This design was run with a modified .lib file in place of the original IHP SG13G2 PDK's. Gate delays, capacitances and power were changed (see the excerpt below), so these are not the results of the original IHP SG13G2. The PDK's .lef, .gds and wire RC files are unchanged.

[src/rtl/riscv_tag_commit_unit.sv]
// DIFT tag commit/check unit: 1-bit tag register file with same-cycle bypass, PC tag,
// and a tainted-control-flow trap FSM with a request/acknowledge handshake.
module riscv_tag_commit_unit #(
  parameter int unsigned NREGS = 32,
  parameter int unsigned CNT_W = 8
) (
  input  logic             clk,
  input  logic             rst_n,
  input  logic             ex_valid_i,
  input  logic             ex_ready_i,
  input  logic             branch_in_ex_i,
  input  logic             branch_decision_i,
  input  logic [4:0]       ex_waddr_i,
  input  logic             ex_we_tag_i,
  input  logic             ex_wdata_tag_i,
  input  logic             jump_target_tag_i,
  input  logic             pc_enable_tag_i,
  input  logic [4:0]       wb_waddr_i,
  input  logic             wb_we_tag_i,
  input  logic             wb_wdata_tag_i,
  input  logic [4:0]       raddr_a_i,
  input  logic [4:0]       raddr_b_i,
  input  logic [4:0]       raddr_c_i,
  output logic             rdata_a_tag_o,
  output logic             rdata_b_tag_o,
  output logic             rdata_c_tag_o,
  input  logic             check_en_i,
  output logic             pc_tag_o,
  output logic             trap_req_o,
  output logic [1:0]       trap_cause_o,
  input  logic             trap_ack_i,
  output logic             stall_o,
  output logic [CNT_W-1:0] trap_count_o
);

  typedef enum logic [1:0] {StIdle, StReq, StClr} state_e;

  state_e             state_q, state_d;
  logic [NREGS-1:0]   tag_q, tag_d;
  logic               pc_tag_q, pc_tag_d;
  logic [1:0]         cause_q, cause_d;
  logic [CNT_W-1:0]   cnt_q, cnt_d;

  logic ex_we;
  logic bc;
  logic ev_jump;
  logic ev_pc;

  assign ex_we   = ex_valid_i & ex_we_tag_i;
  assign bc      = branch_in_ex_i & ex_ready_i & branch_decision_i;
  assign ev_jump = bc & pc_enable_tag_i & jump_target_tag_i;
  assign ev_pc   = ex_valid_i & pc_tag_q;

  // EX is applied after WB so it wins on an address collision.
  always_comb begin
    tag_d = tag_q;
    for (int i = 1; i < NREGS; i++) begin
      if (wb_we_tag_i && (wb_waddr_i == 5'(i))) tag_d[i] = wb_wdata_tag_i;
      if (ex_we && (ex_waddr_i == 5'(i)))       tag_d[i] = ex_wdata_tag_i;
    end
    tag_d[0] = 1'b0;
  end

  function automatic logic read_tag(input logic [4:0] addr);
    logic val;
    if (addr == 5'd0) begin
      val = 1'b0;
    end else if (ex_we && (ex_waddr_i == addr)) begin
      val = ex_wdata_tag_i;
    end else if (wb_we_tag_i && (wb_waddr_i == addr)) begin
      val = wb_wdata_tag_i;
    end else begin
      val = tag_q[addr];
    end
    return val;
  endfunction

  assign rdata_a_tag_o = read_tag(raddr_a_i);
  assign rdata_b_tag_o = read_tag(raddr_b_i);
  assign rdata_c_tag_o = read_tag(raddr_c_i);

  always_comb begin
    state_d  = state_q;
    cause_d  = cause_q;
    pc_tag_d = pc_tag_q;
    cnt_d    = cnt_q;
    unique case (state_q)
      StIdle: begin
        if (bc && pc_enable_tag_i) pc_tag_d = jump_target_tag_i;
        if (check_en_i && (ev_jump || ev_pc)) begin
          state_d = StReq;
          cause_d = ev_jump ? 2'b01 : 2'b10;
          if (cnt_q != {CNT_W{1'b1}}) cnt_d = cnt_q + CNT_W'(1);
        end
      end
      StReq: begin
        if (trap_ack_i) state_d = StClr;
      end
      StClr: begin
        pc_tag_d = 1'b0;
        state_d  = StIdle;
      end
      default: state_d = StIdle;
    endcase
  end

  always_ff @(posedge clk or negedge rst_n) begin
    if (!rst_n) begin
      state_q  <= StIdle;
      tag_q    <= '0;
      pc_tag_q <= 1'b0;
      cause_q  <= 2'b00;
      cnt_q    <= '0;
    end else begin
      state_q  <= state_d;
      tag_q    <= tag_d;
      pc_tag_q <= pc_tag_d;
      cause_q  <= cause_d;
      cnt_q    <= cnt_d;
    end
  end

  assign pc_tag_o     = pc_tag_q;
  assign trap_req_o   = (state_q == StReq);
  assign stall_o      = (state_q != StIdle);
  assign trap_cause_o = cause_q;
  assign trap_count_o = cnt_q;

endmodule

[config.mk]
export PLATFORM = ihp-sg13g2
export DESIGN_NAME = riscv_tag_commit_unit
export DESIGN_NICKNAME = d
export VERILOG_FILES = /design/src/rtl/riscv_tag_commit_unit.sv
export SDC_FILE = /design/constraint.sdc
export NUM_CORES = 1
export LEC_CHECK = 0
export ABC_AREA = 1
export BUFFER_PORTS_ARGS = -buffer_cell sg13g2_buf_1
export CELL_PAD_IN_SITES_DETAIL_PLACEMENT = 1
export CELL_PAD_IN_SITES_GLOBAL_PLACEMENT = 2
export CORE_MARGIN = 20
export CORE_UTILIZATION = 39
export CTS_CLUSTER_SIZE = 5
export DETAILED_ROUTE_END_ITERATION = 16
export LIB_FILES = /design/modified/sg13g2_stdcell_typ_1p20V_25C.lib
export PLACE_DENSITY_LB_ADDON = 0.3
export SYNTH_ARGS = -nofsm -noshare
export SYNTH_HDL_FRONTEND = slang
export SYNTH_SLANG_ARGS = --single-unit
[constraint.sdc]
create_clock -name clk -period 2.51 [get_ports clk]
set_clock_uncertainty 0.05 [all_clocks]
set_input_delay 0.251 -clock clk [delete_from_list [all_inputs] [get_ports clk]]
set_output_delay 0.251 -clock clk [all_outputs]
set_load 0.005 [all_outputs]
[ihp-sg13g2_excerpts/config.mk]
# Some lines of ihp-sg13g2/config.mk
# A value set with ?= is a default, which the design's own settings replace.
export DONT_USE_CELLS += \
sg13g2_lgcp_1 \
sg13g2_sighold \
sg13g2_slgcp_1 \
sg13g2_dfrbp_2
export CORE_MARGIN ?= 17.5
export PLACE_DENSITY ?= 0.65
export MIN_ROUTING_LAYER    ?= Metal2
export MAX_ROUTING_LAYER    ?= Metal5
[ihp-sg13g2_excerpts/tech.lef]
# Some lines of ihp-sg13g2/lef/sg13g2_tech.lef
LAYER Metal2
  TYPE ROUTING ;
  DIRECTION VERTICAL ;
  PITCH 0.48 ;
  WIDTH 0.20 ;
END Metal2
LAYER Metal3
  TYPE ROUTING ;
  DIRECTION HORIZONTAL ;
  PITCH 0.42 ;
  WIDTH 0.20 ;
END Metal3
LAYER Metal4
  TYPE ROUTING ;
  DIRECTION VERTICAL ;
  PITCH 0.48 ;
  WIDTH 0.20 ;
END Metal4
LAYER Metal5
  TYPE ROUTING ;
  DIRECTION HORIZONTAL ;
  PITCH 0.42 ;
  WIDTH 0.20 ;
END Metal5
# Some lines of ihp-sg13g2/lef/sg13g2_stdcell.lef
SITE CoreSite
  CLASS CORE ;
  SIZE 0.48 BY 3.78 ;
END CoreSite
[ihp-sg13g2_excerpts/setRC.tcl]
# Some lines of ihp-sg13g2/setRC.tcl
# kohm/um and pF/um, for estimates until the routed wires are extracted.
set_layer_rc -layer Metal2 -resistance 2.53519E-03 -capacitance 1.69121E-04
set_layer_rc -layer Metal3 -resistance 1.54329E-03 -capacitance 1.82832E-04
set_layer_rc -layer Metal4 -resistance 6.31424E-04 -capacitance 1.66454E-04
set_layer_rc -layer Metal5 -resistance 6.84051E-04 -capacitance 8.57431E-05
set_wire_rc -signal -resistance 2.07259E-03 -capacitance 1.73072E-04
set_wire_rc -clock -resistance 2.48603E-03 -capacitance 1.44812E-04
[ihp-sg13g2_excerpts/modified/cells.lib]
/* Modified .lib (not the original IHP SG13G2 values) */
/* Excerpt of the modified library that the flow read. It holds, for a selection of cell families,
   the type with the most total area after synthesis of run 1. Some cells of the worst setup path
   after synthesis of run 1 are included. Some of that path's arcs have their delay table, with only
   the index points near the path's slews and loads. The other tables are samples, cut to their
   first index points. Other cells, attributes and tables are omitted. */
/* /design/modified/sg13g2_stdcell_typ_1p20V_25C.lib (modified) */
library (sg13g2_stdcell_typ_1p20V_25C) {
  delay_model : table_lookup;
  capacitive_load_unit (1,pf);
  leakage_power_unit : "1pW";
  time_unit : "1ns";
  voltage_unit : "1V";
  nom_voltage : 1.2;
  power_lut_template (POWER_7x7ds1) {
    variable_1 : input_transition_time;
    variable_2 : total_output_net_capacitance;
  }
  lu_table_template (TIMING_DELAY_7x7ds1) {
    variable_1 : input_net_transition;
    variable_2 : total_output_net_capacitance;
  }
  power_lut_template (passive_POWER_7x1ds1) {
    variable_1 : input_transition_time;
  }
  cell (sg13g2_a21oi_1) {
    area : 9.072;
    cell_leakage_power : 89.2921;
    pin (Y) {
      direction : "output";
      function : "!((A1*A2)+B1)";
      timing () {
        related_pin : "A1";
        timing_sense : negative_unate;
        timing_type : combinational;
        cell_rise (TIMING_DELAY_7x7ds1) {
          index_1 ("0.0186, 0.0966");
          index_2 ("0.001, 0.0234");
          values ( \
            "0.0586378, 0.223379", \
            "0.0908097, 0.263952" \
          );
        }
      }
    }
    pin (A1) {
      direction : "input";
      capacitance : 0.00310434;
      rise_capacitance : 0.0030755;
      fall_capacitance : 0.00313318;
    }
    pin (A2) {
      direction : "input";
      capacitance : 0.00314097;
      rise_capacitance : 0.00318869;
      fall_capacitance : 0.00309325;
    }
    pin (B1) {
      direction : "input";
      capacitance : 0.00296464;
      rise_capacitance : 0.00303726;
      fall_capacitance : 0.00289202;
    }
  }
  cell (sg13g2_buf_8) {
    area : 23.5872;
    cell_leakage_power : 443.322;
    pin (X) {
      direction : "output";
      function : "A";
      timing () {
        related_pin : "A";
        timing_sense : positive_unate;
        timing_type : combinational;
        cell_rise (TIMING_DELAY_7x7ds1) {
          index_1 ("0.0186, 0.0966, 0.174");
          index_2 ("0.001, 0.1872");
          values ( \
            "0.0608987, 0.140295", \
            "0.10211, 0.182788", \
            "0.128921, 0.211739" \
          );
        }
      }
    }
    pin (A) {
      direction : "input";
      capacitance : 0.00762354;
      rise_capacitance : 0.00775088;
      fall_capacitance : 0.00749622;
    }
  }
  cell (sg13g2_dfrbpq_1) {
    area : 48.9888;
    cell_leakage_power : 387.992;
    pin (Q) {
      direction : "output";
      function : "IQ";
      timing () {
        related_pin : "CLK";
        timing_sense : non_unate;
        timing_type : rising_edge;
        cell_rise (TIMING_DELAY_7x7ds1) {
          index_1 ("0.0186, 0.0966, 0.174");
          index_2 ("0.001, 0.0234");
          values ( \
            "0.164128, 0.232634", \
            "0.203577, 0.272687", \
            "0.23053, 0.299513" \
          );
        }
      }
    }
    pin (CLK) {
      direction : "input";
      capacitance : 0.00246502;
      rise_capacitance : 0.00264272;
      fall_capacitance : 0.00225769;
      internal_power () {
        rise_power (passive_POWER_7x1ds1) {
          index_1 ("0.0186, 0.0966");
          values ( \
            "0.0130352, 0.0125794" \
          );
        }
      }
    }
    pin (D) {
      direction : "input";
      capacitance : 0.00126346;
      rise_capacitance : 0.00125448;
      fall_capacitance : 0.00127245;
    }
    pin (RESET_B) {
      direction : "input";
      capacitance : 0.00452713;
      rise_capacitance : 0.00453597;
      fall_capacitance : 0.00451976;
    }
    ff (IQ,IQN) {
      clear : "RESET_B'";
      clocked_on : "CLK";
      next_state : "D";
    }
  }
  cell (sg13g2_inv_1) {
    area : 5.4432;
    cell_leakage_power : 72.4537;
    pin (Y) {
      direction : "output";
      function : "!(A)";
      timing () {
        related_pin : "A";
        timing_sense : negative_unate;
        timing_type : combinational;
        cell_fall (TIMING_DELAY_7x7ds1) {
          index_1 ("0.0186, 0.0966, 0.174");
          index_2 ("0.001, 0.0234");
          values ( \
            "0.0272408, 0.098843", \
            "0.0543674, 0.161455", \
            "0.0690573, 0.208096" \
          );
        }
      }
    }
    pin (A) {
      direction : "input";
      capacitance : 0.00235131;
      rise_capacitance : 0.00239374;
      fall_capacitance : 0.00230888;
    }
  }
  cell (sg13g2_inv_4) {
    area : 10.8864;
    pin (Y) {
      direction : "output";
      function : "!(A)";
      timing () {
        related_pin : "A";
        timing_sense : negative_unate;
        timing_type : combinational;
        cell_rise (TIMING_DELAY_7x7ds1) {
          index_1 ("0.0186, 0.0966");
          index_2 ("0.001, 0.0936");
          values ( \
            "0.0228927, 0.115641", \
            "0.0425604, 0.173749" \
          );
        }
      }
    }
    pin (A) {
      direction : "input";
      capacitance : 0.0092013;
      rise_capacitance : 0.00936629;
      fall_capacitance : 0.00903624;
    }
  }
  cell (sg13g2_mux2_2) {
    area : 19.9584;
    cell_leakage_power : 191.761;
    pin (X) {
      direction : "output";
      function : "(!S*A0)+(S*A1)";
      timing () {
        related_pin : "A0";
        timing_sense : positive_unate;
        timing_type : combinational;
        cell_rise (TIMING_DELAY_7x7ds1) {
          index_1 ("0.0186, 0.0966");
          index_2 ("0.001, 0.0468");
          values ( \
            "0.07921, 0.147631", \
            "0.112366, 0.181181" \
          );
        }
      }
    }
    pin (A0) {
      direction : "input";
      capacitance : 0.00205134;
      rise_capacitance : 0.00208055;
      fall_capacitance : 0.00202212;
    }
    pin (A1) {
      direction : "input";
      capacitance : 0.0021277;
      rise_capacitance : 0.00215701;
      fall_capacitance : 0.00209839;
    }
    pin (S) {
      direction : "input";
      capacitance : 0.00373121;
      rise_capacitance : 0.00376556;
      fall_capacitance : 0.00369686;
    }
  }
  cell (sg13g2_nand2_1) {
    area : 7.2576;
    cell_leakage_power : 79.6207;
    pin (Y) {
      direction : "output";
      function : "!(A*B)";
      timing () {
        related_pin : "B";
        timing_sense : negative_unate;
        timing_type : combinational;
        cell_rise (TIMING_DELAY_7x7ds1) {
          index_1 ("0.0186, 0.0966");
          index_2 ("0.001, 0.0234");
          values ( \
            "0.022772, 0.0776038", \
            "0.0449235, 0.114787" \
          );
        }
      }
      internal_power () {
        related_pin : "B";
        rise_power (POWER_7x7ds1) {
          index_1 ("0.0186, 0.0966, 0.174");
          index_2 ("0.001, 0.0234");
          values ( \
            "0.00341431, 0.00367255", \
            "0.00314729, 0.00343428", \
            "0.00335092, 0.00332634" \
          );
        }
      }
    }
    pin (A) {
      direction : "input";
      capacitance : 0.00297251;
      rise_capacitance : 0.00301547;
      fall_capacitance : 0.00292955;
    }
    pin (B) {
      direction : "input";
      capacitance : 0.00306746;
      rise_capacitance : 0.00318891;
      fall_capacitance : 0.00294601;
    }
  }
  cell (sg13g2_nor2_1) {
    area : 7.2576;
    cell_leakage_power : 107.801;
    pin (Y) {
      direction : "output";
      function : "!(A+B)";
      internal_power () {
        related_pin : "B";
        rise_power (POWER_7x7ds1) {
          index_1 ("0.0186, 0.0966, 0.174");
          index_2 ("0.001, 0.0234");
          values ( \
            "0.00221144, 0.00262507", \
            "0.00212886, 0.0023743", \
            "0.00228141, 0.00235241" \
          );
        }
      }
    }
    pin (A) {
      direction : "input";
      capacitance : 0.00285824;
      rise_capacitance : 0.00283145;
      fall_capacitance : 0.00288503;
    }
    pin (B) {
      direction : "input";
      capacitance : 0.00274392;
      rise_capacitance : 0.0028132;
      fall_capacitance : 0.00267462;
    }
  }
  cell (sg13g2_nor3_1) {
    area : 9.072;
    pin (Y) {
      direction : "output";
      function : "!(A+B+C)";
      timing () {
        related_pin : "C";
        timing_sense : negative_unate;
        timing_type : combinational;
        cell_rise (TIMING_DELAY_7x7ds1) {
          index_1 ("0.0186, 0.0966");
          index_2 ("0.001, 0.0234, 0.039");
          values ( \
            "0.0599173, 0.278934, 0.427844", \
            "0.0871215, 0.310999, 0.460492" \
          );
        }
      }
    }
    pin (A) {
      direction : "input";
      capacitance : 0.00283032;
      rise_capacitance : 0.00279192;
      fall_capacitance : 0.00286871;
    }
    pin (B) {
      direction : "input";
      capacitance : 0.00284092;
      rise_capacitance : 0.00283189;
      fall_capacitance : 0.00284997;
    }
    pin (C) {
      direction : "input";
      capacitance : 0.00272483;
      rise_capacitance : 0.00279761;
      fall_capacitance : 0.00265206;
    }
  }
  cell (sg13g2_o21ai_1) {
    area : 9.072;
    cell_leakage_power : 84.8488;
    pin (Y) {
      direction : "output";
      function : "!((A1+A2)*B1)";
      timing () {
        related_pin : "A2";
        timing_sense : negative_unate;
        timing_type : combinational;
        cell_rise (TIMING_DELAY_7x7ds1) {
          index_1 ("0.0186, 0.0966, 0.174");
          index_2 ("0.001, 0.0234, 0.039");
          values ( \
            "0.064917, 0.240164, 0.359347", \
            "0.0975661, 0.279711, 0.399285", \
            "0.120482, 0.318342, 0.438402" \
          );
        }
        cell_fall (TIMING_DELAY_7x7ds1) {
          index_1 ("0.0186, 0.0966, 0.174");
          index_2 ("0.001, 0.0234, 0.039");
          values ( \
            "0.0436479, 0.148377, 0.219625", \
            "0.0694478, 0.187303, 0.25947", \
            "0.0835511, 0.219394, 0.294983" \
          );
        }
      }
    }
    pin (A1) {
      direction : "input";
      capacitance : 0.00300068;
      rise_capacitance : 0.00308312;
      fall_capacitance : 0.00291824;
    }
    pin (A2) {
      direction : "input";
      capacitance : 0.00297313;
      rise_capacitance : 0.00313951;
      fall_capacitance : 0.00280676;
    }
    pin (B1) {
      direction : "input";
      capacitance : 0.00285657;
      rise_capacitance : 0.00293666;
      fall_capacitance : 0.00277648;
    }
  }
  cell (sg13g2_xnor2_1) {
    area : 14.5152;
    cell_leakage_power : 192.819;
    pin (Y) {
      direction : "output";
      function : "!(A^B)";
      timing () {
        related_pin : "A";
        timing_sense : non_unate;
        timing_type : combinational;
        cell_rise (TIMING_DELAY_7x7ds1) {
          index_1 ("0.0186, 0.0966");
          index_2 ("0.001, 0.0234, 0.039");
          values ( \
            "0.0489565, 0.167773, 0.248712", \
            "0.073744, 0.196725, 0.277991" \
          );
        }
      }
    }
    pin (A) {
      direction : "input";
      capacitance : 0.00432878;
      rise_capacitance : 0.00435433;
      fall_capacitance : 0.00430322;
    }
    pin (B) {
      direction : "input";
      capacitance : 0.003918;
      rise_capacitance : 0.0039344;
      fall_capacitance : 0.0039016;
    }
  }
}
The following results are with the modified .lib, not the original.
; Word level (Yosys, flattened, before mapping)
; Index checks and enable logic that the tools add are counted.
[op_classes]
n_addsub = 1
magnitude_cmp = 3
n_eq_ne = 74
mux = 83
bitwise_logic = 6
n_reduce_logical = 112
[op_table]
columns = cell, n
row1 = $eq 5x5->1 const B, 32
row2 = $eq 5x4->1 const B, 16
row3 = $mux 1, 75
row4 = $logic_and 1x1->1, 70
row5 = $reduce_bool 2->1, 33
row6 = $eq 5x3->1 const B, 8
row7 = $eq 5x5->1, 6
row8 = $eq 5x2->1 const B, 4
row9 = $lt 5x6->1 const B, 3
row10 = $bmux 1 s5, 3
row11 = $logic_not 5->1, 3
row12 = $eq 5x1->1 const B, 2
row13 = $add 8x1->8 const B, 1
row14 = $ne 8x8->1 const B, 1
row15 = $and 1x1->1, 6
row16 = $mux 2, 3
row17 = $reduce_and 2->1, 3
row18 = $ne 2x2->1 const B, 2
row19 = $pmux 2 s2, 1
row20 = $reduce_and 3->1, 1
row21 = $eq 2x1->1 const B, 1
row22 = $eq 2x2->1 const B, 1
row23 = $logic_not 2->1, 1
row24 = $ne 2x1->1 const B, 1
row25 = 2 further kinds, 2
[totals]
register_bits = 44
inputBits = 39
output_inout_bits = 16

; Longest topological paths before layout
; Gate-level depths: netlist of run 1.
[logic_depth]
word_depth = 8
ltp_mapped = 14
mapped_depth_nobuf = 13

; Worst setup path before layout of run 1
; Ideal clock, no wire load.
[synth_path]
path_type = input port to output port
startpoint = in raddr_a_i[0]
endpoint = out rdata_a_tag_o
t_arrival_ps = 915
slack_ps = 1294
stages = 10
path_cell_list = buf_8 > inv_4 > buf_8 > o21ai_1 > nor3_1 > nand4_1 > o21ai_1 > inv_1 > nand2_1 > inv_1
[synth_via]
elab_chain_len = 5
word_cells_on_any_way = 10
[synth_lines]
columns = item, line_no
row1 = from (decl), 21  ; input logic [4:0] raddr_a_i,
row2 = $bmux 1 s5 / $eq 5x5->1 (equally long branches), "73, 70"
row3 = $mux 1 (not written as such) / $logic_and 1x1->1 (equally long branches), "73, 70"
row4 = $mux 1, 70  ; end else if (wb_we_tag_i && (wb_waddr_i == addr)) begin
row5 = $mux 1, 68  ; end else if (ex_we && (ex_waddr_i == addr)) begin
row6 = $mux 1 *, 66  ; if (addr == 5'd0) begin
row7 = to (decl), 24  ; output logic rdata_a_tag_o,
; Mark *: on every way between the ends. The rest lies on a longest branch, timed or not. The select of a mux whose other input is x is not followed.

; Worst setup path in the final report of run 1
; Same ends and word-level chain as after synthesis.

; The excerpt's cells in the synthesized netlist of run 1
[synth_cells_by_type]
columns = cell, n, area_um2
row1 = dfrbpq_1, 44, 2155.5
row2 = nand2_1, 161, 1168.5
row3 = nor2_1, 71, 515.3
row4 = o21ai_1, 55, 499.0
row5 = inv_1, 73, 397.4
row6 = buf_8, 11, 259.5
row7 = xnor2_1, 13, 188.7
row8 = a21oi_1, 12, 108.9
row9 = nor3_1, 11, 99.8
row10 = inv_4, 7, 76.2
row11 = mux2_2, 1, 20.0
row12 = types not in the excerpt (19), 255, 2551.0
row13 = all cells, 714, 8039.6

; Worst setup path after synthesis of run 1, arc by arc
; Ideal clock, no wire load.
[synth_path_start]
path_type = input port to output port
port_arrival_ns = 0.2510
[synth_path_arcs]
columns = cell, pins, edges, in_slew_ns, load_pF, cell_delay_ns, t_out_ns
row1 = buf_8, A -> X, fall -> fall, 0.0000, 0.0378, 0.0731, 0.3241
row2 = inv_4, A -> Y, fall -> rise, 0.0316, 0.0106, 0.0364, 0.3605
row3 = buf_8, A -> X, rise -> rise, 0.0286, 0.0310, 0.0790, 0.4395
row4 = o21ai_1, A2 -> Y, rise -> fall, 0.0319, 0.0026, 0.0560, 0.4954
row5 = nor3_1, C -> Y, fall -> rise, 0.0436, 0.0030, 0.0882, 0.5837
row6 = nand4_1, A -> Y, rise -> fall, 0.0882, 0.0049, 0.0970, 0.6807
row7 = o21ai_1, A2 -> Y, fall -> rise, 0.0863, 0.0024, 0.1045, 0.7852
row8 = inv_1, A -> Y, rise -> fall, 0.0782, 0.0030, 0.0565, 0.8418
row9 = nand2_1, B -> Y, fall -> rise, 0.0372, 0.0024, 0.0317, 0.8735
row10 = inv_1, A -> Y, rise -> fall, 0.0232, 0.0050, 0.0420, 0.9155
[synth_capture]
t_arrival_ns = 0.9155
required_ns = 2.2090
slack_ns = 1.2935

The following results are with the modified .lib, not the original.
==> out/qor.yml, run 1 <==
status: "finished clean"
path_clk_slew_ns: 0.03
io_buffers: 54
syn_nets: 753
nWellTaps: 0
slew_violations: 0
relSlewSlack_pct: 80.9
dieArea_sq_um: 33700
synth.distinct_cells: 30
yosys.area.top_type: "dfrbpq_1"
tns_ns: 0
syn-instance-count: 714
worstPathArrival_ns: 1.49
critPathRequiredTime_ns: 2.21
wl_per_cell_microns: 28.4
final_hold_viol_count: 0
synthesis.area_sq_um: 8040
setup.worst_path.start_class: "input port"
yosys_warnings: 1
cts_root_buf: "buf_8"
cts_setup_buffers: 0
rsz0062_at_grt: "false"
viasPerCell: 6.16
drtIter0Drc: 251
layout.nets: 813
ctsHoldBuffers: 0
setup_violations: 0
power.leakage_nw: 791
cts_buffers: 9
syn_to_final_growth_pct: 3.99
die_w_microns: 184
io_pins: 55
p_per_area_nw_per_um2: 323
first_global_vias: 4748
clock_path_buffers: 2
final_cell_mix: "nand2_1 (161), nand3_1 (119), buf_1 (86)"
cts_sinks: 44
syn_avg_cell_area_sq_um: 11.3
ant_nets: 0
cts_tree: "built"
synth.area.top_cells: "dfrbpq_1 (27%), nand2_1 (15%), nand3_1 (13%)"
drive_gt1_share_pct: 8.76
diodes: 0
grt_pass1_wl_microns: 33500
end_kind: "output pin"
grtUsageTotal_pct: 8.79
hold_depth: 3
htree_levels: 3
crit_chain: "buf_1 > buf_1 > buf_1 > nor2_1 > nor3_1 > nor2_1 > nor2_1 > nand2_1 > nand2_1 > nand3_1 > nand2_1 > nand2_1 > inv_1 > buf_1"
max-vdd-ir-drop_mv: 5.01
die_h_microns: 184
cpMaxStageDelayCell: "buf_1"
synth_top_cell_area_share_pct: 26.8
drv_cap: 0
ff2ff_setup_slack_ns: 1.27
insertion_delay_ns: 0.19
crit_type: "in -> out"
cts-resized-gates: 0
r2r_cells: 9
r2r-end: "trap_count_o[2]$_DFFE_PN0P_"
synth-seq-cells: 44
crit_fanout: 8
fmax_mhz: 559
wirelength_microns: 22100
grt_start_max_net_pins: 9
holdPathEnd: "state_q[1]$_DFFE_PN0P_"
min_period_ns: 1.79
drv_fanout: 0
cpPeakStageDelay_ns: 0.22
hold_path.class: "in -> reg"
gp_congestion: 0.485
fin_crit_sh_pct: 71.2
synth_ff_type: "dfrbpq_1"
hpwl_microns: 18600
rows: 37
ys_seq_area_share_pct: 26.8
core_area_sq_um: 20000
antenna_found_initial: 0
r2r-start: "trap_count_o[1]$_DFFE_PN0P_"
final_common_cell: "nand2_1"
worst_slew_pin_slew_ns: 0.479
p_total_mw: 2.70
drc: 0
initial_core_util_pct: 40.2
vias: 4783
firstDrtPassIters: 4
gr-total-overflow: 0
hold_start: "trap_ack_i"
worst max-delay path by stage:
stage                     slack (ns)         start  cells after the start       endpoint
after CTS                       0.71  raddr_a_i[0]                     14  rdata_a_tag_o
final                           0.72  raddr_a_i[0]                     14  rdata_a_tag_o
after detailed placement        0.71  raddr_a_i[0]                     14  rdata_a_tag_o
after floorplan                 1.29  raddr_a_i[0]                     10  rdata_a_tag_o
after global placement          0.75  raddr_a_i[0]                     14  rdata_a_tag_o
after global routing            0.57  raddr_a_i[0]                     12  rdata_a_tag_o
sequential cells by signal, indices dropped and copies added, names as in the netlist:
register and flops:
pc_tag_o 1, trap_cause_o 2, trap_count_o 8, tag_q 31, state_q 2
Yosys cell counts (6+ instances only):
cell type,n
nand2_2,9
nand3_1,119
xor2_1,12
xnor2_1,13
nand2_1,161
nand2b_1,16
a21o_1,6
inv_1,73
dfrbpq_1,44
buf_8,11
a21oi_1,12
o21ai_1,55
buf_2,13
nand4_1,7
nor2b_1,6
buf_4,9
nor3_1,11
inv_4,7
nor2_1,71
nor2_2,17
nand3b_1,9
inv_2,19
logic make-up (layout without fill, tap and decap cells):
logic type      count (synthesis)  in the layout  share of synthesized area [%]
compound gates                 73             73                           8.51
flops                          44             44                           26.8
simple gates                  433            433                           45.2
mux                             2              2                          0.474
xor+xnor                       25             25                           4.51
buf+inv                       137            199                           14.5
layout make-up:
cell class	instances	area [sq um]
clock inverters	4	21.8
repair buffers	86	624
fillers	1624	11600
flip-flops and latches	44	2160
clock buffers	9	212
multi-input cells	533	4720
inverters	100	630
per-stage QoR:
| step | cells | setup slack [ns] | util (%) | instance area [sq um] | hold WS, ns |
|---|---|---|---|---|---|
| floorplan | 714 | 1.29 | - | 8040 | 0.222 |
| global placement | 763 | 0.753 | 40.6 | 8130 | 0.225 |
| detailed placement | 763 | 0.713 | 40.6 | 8130 | 0.234 |
| CTS | 776 | 0.713 | 41.8 | 8360 | 0.188 |
| global route | 776 | 0.575 | 41.8 | 8360 | 0.195 |
| finish | 776 | 0.722 | 41.8 | 8360 | 0.201 |
worst max-delay path, delay by kind of cell:
kind                   cells  cell delay [ns]
buffers and inverters      5             0.69
AND/OR/NAND/NOR            9             0.56
metal layers:
layer / vias up / wire length (microns) / GRT usage, % / part of all wire (%)
Metal3: 88 / 9810 / 13.7 / 44
Metal2: 2268 / 11600 / 22.5 / 53
Metal5: - / 0 / 0 / 0
Metal4: 0 / 635 / 0 / 2.9
Metal1: 2427 / - / - / -
where the power goes:
group	switching [mW]	internal, mW
Sequential	0.109	1.37
Clock	0.178	0.375
Combinational	0.331	0.335
Note: power is estimated with default switching activity, not from simulation.
==> run 2: changes to the inputs <==
Settings changed: CORE_UTILIZATION 39 to 33.
Clock period 2.51 ns to 1.5 ns, I/O delays scaled along.
The following results are with the modified .lib, not the original.
==> run 2 against run 1 <==
  * Combinational power is 73% higher
  * Largest power group unchanged
  * Die area is 14% higher
  * Final cell count is 2.7% higher
  * Sequential cell count stayed put
  * Routed wire length is 3.3% higher
==> out/qor.yml, run 2 (same netlist as run 1, synthesis figures left out) <==
gp_congestion: 0.503  # +3.6%
insertion_delay_ns: 0.18  # about the same
cts_setup_buffers: 0  # unchanged
grtUsagemetal4_pct: 0.0918  # +0.092 points
r2r-start: "state_q[1]$_DFFE_PN0P_"
p_total_mw: 4.54  # +68%
setup_violations: 0  # unchanged
dr_wl_metal3_microns: 9990  # +1.8%
core_area_sq_um: 23500  # +18%
dieArea_sq_um: 38400  # +14%
grt_pass1_wl_microns: 34600  # +3.4%
hold_path.class: "in -> reg"
nFillCells: 1894  # +17%
power.internal_mw: 3.50  # +68%
grtUsageTotal_pct: 7.91  # -0.88 points
drv_cap: 0  # unchanged
ant_nets: 0  # unchanged
final_hold_viol_count: 0  # unchanged
viasPerCell: 6.05  # -1.9%
metal3_usage_pct: 12.5  # -1.2 points
fmax_mhz: 732
clock_path_buffers: 2  # unchanged
wl_metal2_microns: 12000  # +3.1%
final_common_cell: "nand2_1"
nWellTaps: 0  # unchanged
cts_root_buf: "buf_8"
ctsHoldBuffers: 0  # unchanged
max-vdd-ir-drop_mv: 11.7  # +130%
clkPwrFrac_pct: 20.3  # -0.2 points
largest_register: "tag_q"
crit_fanout: 8  # unchanged
io_buffers: 54  # unchanged
cts-resized-gates: 0  # unchanged
switchingPower_mw: 1.04  # +68%
grt_start_max_net_pins: 9  # unchanged
end_kind: "output pin"
drive_gt1_share_pct: 10.5  # +1.8 points
io_pins: 55  # unchanged
final_cell_mix: "nand2_1 (161), nand3_1 (119), buf_1 (92)"
die_w_microns: 196  # +6.8%
routed-wl-metal4_microns: 824  # +30%
largest_reg_flops: 31  # unchanged
crit_type: "in -> out"
cts_sinks: 44  # unchanged
htree_levels: 3  # unchanged
drv_fanout: 0  # unchanged
layout.nets: 834  # +2.6%
dpl.cell_count: 784  # +2.8%
rsz0062_at_grt: "false"
drtIter0Drc: 202  # -20%
p_per_area_nw_per_um2: 530  # +64%
tns_ns: 0  # unchanged
wirelength_microns: 22800  # +3.3%
hold_start: "trap_ack_i"
initial_core_util_pct: 34.2  # -6.0 points
wl_per_cell_microns: 28.6  # +0.57%
drc: 0  # unchanged
setup.worst_path.start_class: "input port"
gr-total-overflow: 0  # unchanged
die_h_microns: 196  # +6.8%
vias: 4821  # +0.79%
rows: 40  # +8.1%
top_usage_layer: "Metal2"
min_period_ns: 1.37
fin_crit_sh_pct: 91.1
diodes: 0  # unchanged
first_global_vias: 4932  # +3.9%
cts_tree: "built"
firstDrtPassIters: 5  # +1
hpwl_microns: 19800  # +6.6%
slew_violations: 0  # unchanged
power.leakage_nw: 1050  # +32%
p_comb_share_pct: 25.3  # +0.6 points
worst_slew_pin_slew_ns: 0.374  # -0.106 ns
instances_no_fill: 797  # +2.7%
worstPathArrival_ns: 1.17  # -0.32 ns
use_metal2_pct: 19.9  # -2.6 points
swShare_pct: 22.8  # -0.076 points
antenna_found_initial: 0  # unchanged
path_clk_slew_ns: 0.03  # about the same
cp-startpoint: "raddr_c_i[2]"
syn_to_final_growth_pct: 6.43
cts_buffers: 9  # unchanged
critPathRequiredTime_ns: 1.30  # -0.91 ns
pwr-share-seq_pct: 54.5  # -0.3 points
status: "finished clean"
relSlewSlack_pct: 85.1  # +4.2 points
[run 2: cell count changes in the layout (fill, tap and decap cells not counted), sizes merged]
cell,change
buf,+21
[run 2: per-layer routing]
metal	vias up	share of wire (%)
Metal1	2471	-
Metal5	-	0
Metal2	2231	53
Metal3	119	44
Metal4	0	3.6
[run 2: power by group through the flow]
stage	sequential [mW]	combinational (mW)	clock [mW]
2_1_floorplan	2.40	0.857	0
3_3_place_gp	2.49	1.13	0
3_5_place_dp	2.50	1.15	0
4_1_cts	2.48	1.16	0.939
5_1_grt	2.51	1.28	0.978
6_report	2.47	1.15	0.919
[run 2: final cells by class]
type	count	area (sq um)	area share (%)
clock buffers	9	212	2.48
clock inverters	4	21.8	0.254
inverters	100	631	7.38
multi-input cells	533	4720	55.1
repair buffers	107	818	9.56
flip-flops and latches	44	2160	25.2
[run 2: critical path: stages]
cell and delay, ns:
buf_1 0.16, inv_1 0.11, buf_2 0.16, nand2b_1 0.05, nand3_1 0.07, nand3_1 0.05, nand3_1 0.09, nand3_1 0.05
nand3_1 0.07, nand2_1 0.04, nand2_1 0.04, inv_1 0.05, buf_1 0.09
[run 2: stage by stage]
step | utilization, % | cell area [sq um] | hold WS, ns | worst slack [ns]
after floorplan | - | 8040 | 0.202 | 0.485
after global placement | 35.4 | 8320 | 0.227 | 0.126
after detailed placement | 35.4 | 8320 | 0.232 | 0.0923
after CTS | 36.4 | 8550 | 0.100 | 0.0865
after global routing | 36.4 | 8560 | 0.109 | 0.00161
final | 36.4 | 8560 | 0.110 | 0.133
[run 2: worst paths after layout]
| path | end | slack, ns | cells past startpoint |
|---|---|---|---|
| setup / recovery | rdata_c_tag_o | 0.13 | 13 |
| hold / removal | state_q[1]$_DFFE_PN0P_ | 0.11 | 3 |
| setup reg to reg | trap_count_o[4]$_DFFE_PN0P_ | 0.33 | 8 |
| hold reg to reg | trap_count_o[5]$_DFFE_PN0P_ | 0.24 | 1 |
| max in group asynchronous | pc_tag_o$_DFFE_PN0P_ | 0.78 | 2 |
| min in group asynchronous | tag_q[16]$_DFFE_PN0P_ | 0.33 | 1 |
==> run 3: changes to the inputs <==
Settings changed: CORE_UTILIZATION 33 to 36.
Clock period 1.5 ns to 1.4 ns, I/O delays scaled along.
The following results are with the modified .lib, not the original.
==> run 3 against run 2 <==
  * Non-clock buffer count rose by 14
  * Design area rose by 2.8%
  * Sequential power rose by 8.5%
  * Register-to-register slack got worse by 0.10 ns
  * Clock power rose by 8.5%
  * Clock-buffer cell count did not move
  * Via count rose by 0.93%
  * Critical path type unchanged
  * Largest cell class unchanged
  * Largest power group unchanged
==> out/qor.yml, run 3 (same netlist as run 1, synthesis figures left out) <==
fmax_mhz: 777
drive_gt1_share_pct: 13.9  # +3.4 points
r2r_cells: 8  # unchanged
relSlewSlack_pct: 88.6  # +3.5 points
worst_slew_pin_slew_ns: 0.286  # -0.0873 ns
critPathRequiredTime_ns: 1.21  # -0.09 ns
drv_cap: 0  # unchanged
gr-total-overflow: 0  # unchanged
final_cell_mix: "nand2_1 (161), nand3_1 (119), buf_1 (97)"
worstPathArrival_ns: 1.10  # -0.07 ns
ctsHoldBuffers: 0  # unchanged
cts_setup_buffers: 0  # unchanged
max-vdd-ir-drop_mv: 17.0  # +46%
cts-resized-gates: 0  # unchanged
setup.worst_path.start_class: "input port"
cts_tree: "built"
layout.nets: 848  # +1.7%
final_common_cell: "nand2_1"
ant_nets: 0  # unchanged
path_clk_slew_ns: 0.03  # about the same
hold_path.class: "in -> reg"
drtIter0Drc: 236  # +17%
cts_sinks: 44  # unchanged
rows: 38  # -5.0%
crit_fanout: 6  # -2
io_buffers: 54  # unchanged
grt_start_max_net_pins: 9  # unchanged
gp_congestion: 0.534  # +6.2%
largest_reg_flops: 31  # unchanged
swShare_pct: 23.0  # +0.21 points
grtUsageTotal_pct: 8.57  # +0.65 points
r2r-end: "trap_count_o[4]$_DFFE_PN0P_"
switchingPower_mw: 1.14  # +9.9%
cpMaxStageDelayCell: "nor3_1"
antenna_found_initial: 0  # unchanged
crit_chain: "buf_1 > buf_1 > xor2_1 > nor3_1 > nand3_1 > nor2_1 > nor2b_1 > nand2_1 > nand2_1 > inv_1 > buf_1"
slew_violations: 0  # unchanged
worst-path-buf-inv: 4  # -1
pwr-share-seq_pct: 54.1  # -0.4 points
fin_crit_sh_pct: 92.0
crit_type: "in -> out"
first_global_vias: 5079  # +3.0%
crit_path_frequent_cell: "buf_1"
final_hold_viol_count: 0  # unchanged
die_w_microns: 189  # -3.4%
rsz0062_at_grt: "false"
cts_root_buf: "buf_8"
largest_register: "tag_q"
initial_core_util_pct: 37.5  # +3.3 points
tns_ns: 0  # unchanged
cpPeakStageDelay_ns: 0.14  # -0.02 ns
r2r-start: "state_q[1]$_DFFE_PN0P_"
end_kind: "output pin"
ff2ff_setup_slack_ns: 0.23  # -0.10 ns
min_period_ns: 1.29
dieArea_sq_um: 35900  # -6.7%
grt_pass1_wl_microns: 35100  # +1.4%
p_comb_share_pct: 25.7  # +0.4 points
holdPathEnd: "state_q[1]$_DFFE_PN0P_"
die_h_microns: 189  # -3.4%
wl_per_cell_microns: 28.2  # -1.4%
critical_path.top_delay_family: "simple AND/OR/NAND/NOR gates"
drc: 0  # unchanged
syn_to_final_growth_pct: 9.46
firstDrtPassIters: 4  # -1
cp.depth: 11  # -2
wirelength_microns: 22900  # +0.32%
hpwl_microns: 19800  # -0.17%
nWellTaps: 0  # unchanged
htree_levels: 3  # unchanged
core_area_sq_um: 21400  # -8.8%
io_pins: 55  # unchanged
clock_path_buffers: 2  # unchanged
setup_violations: 0  # unchanged
cts_buffers: 9  # unchanged
clkPwrFrac_pct: 20.2  # about the same
p_total_mw: 4.94  # +8.9%
hold_depth: 3  # unchanged
drv_fanout: 0  # unchanged
status: "finished clean"
power.leakage_nw: 876  # -16%
viasPerCell: 6.00  # -0.81%
diodes: 0  # unchanged
final_util_pct: 41.0  # +4.7 points
insertion_delay_ns: 0.19  # about the same
hold_start: "trap_ack_i"
vias: 4866  # +0.93%
p_per_area_nw_per_um2: 562  # +5.9%
power.internal_mw: 3.80  # +8.6%
-- run 3: changes by cell type in the layout (fill, tap and decap cells not counted), sizes merged --
cell,change
buf,+14
-- run 3: area by class of cell --
type / count / area, sq um
fill: 1706 / 12600
multi-input combinational: 533 / 4720
sequential: 44 / 2170
timing repair buffer: 121 / 1020
inverter: 100 / 660
clock buffer: 9 / 212
clock inverter: 4 / 21.8
-- run 3: power by group through the flow --
stage	logic, mW	registers, mW	clock network [mW]
2_1_floorplan	0.919	2.57	0
3_3_place_gp	1.22	2.67	0
3_5_place_dp	1.26	2.67	0
4_1_cts	1.26	2.66	1.01
5_1_grt	1.41	2.71	1.06
6_report	1.27	2.68	0.997
-- run 3: how the worst max path moves through the flow --
stage                      startpoint                           to
2_1_floorplan  state_q[1]$_DFFE_PN0P_  trap_count_o[4]$_DFFE_PN0P_
3_5_place_dp             raddr_a_i[0]                rdata_a_tag_o
4_1_cts                  raddr_a_i[0]                rdata_a_tag_o
3_3_place_gp             raddr_a_i[0]                rdata_a_tag_o
5_1_grt         tag_q[25]$_DFFE_PN0P_                rdata_c_tag_o
6_report                wb_waddr_i[2]                rdata_a_tag_o
-- run 3: layer usage --
layer	GRT usage (%)	routed length [microns]	up-vias
Metal4	0.186	951	0
Metal1	-	-	2497
Metal2	21.2	11800	2236
Metal3	13.7	10100	133
Metal5	0	0	-
-- run 3: worst reg2reg max path: stages (launching register included) --
cell	delay, ns
dfrbpq_1	0.21
nor2_2	0.10
nand3_1	0.10
o21ai_1	0.08
nand2_2	0.14
inv_8	0.07
nand3_1	0.12
nor2b_2	0.08
xor2_1	0.10
-- run 3: stage by stage --
stage	instances	hold slack [ns]	instance area, sq um	setup slack [ns]
after global routing	811	0.0961	8800	0.00233
after CTS	811	0.0711	8710	0.0113
after detailed placement	798	0.232	8480	0.00972
after global placement	798	0.225	8480	0.0333
after floorplan	714	0.192	8040	0.385
final	811	0.0877	8800	0.113
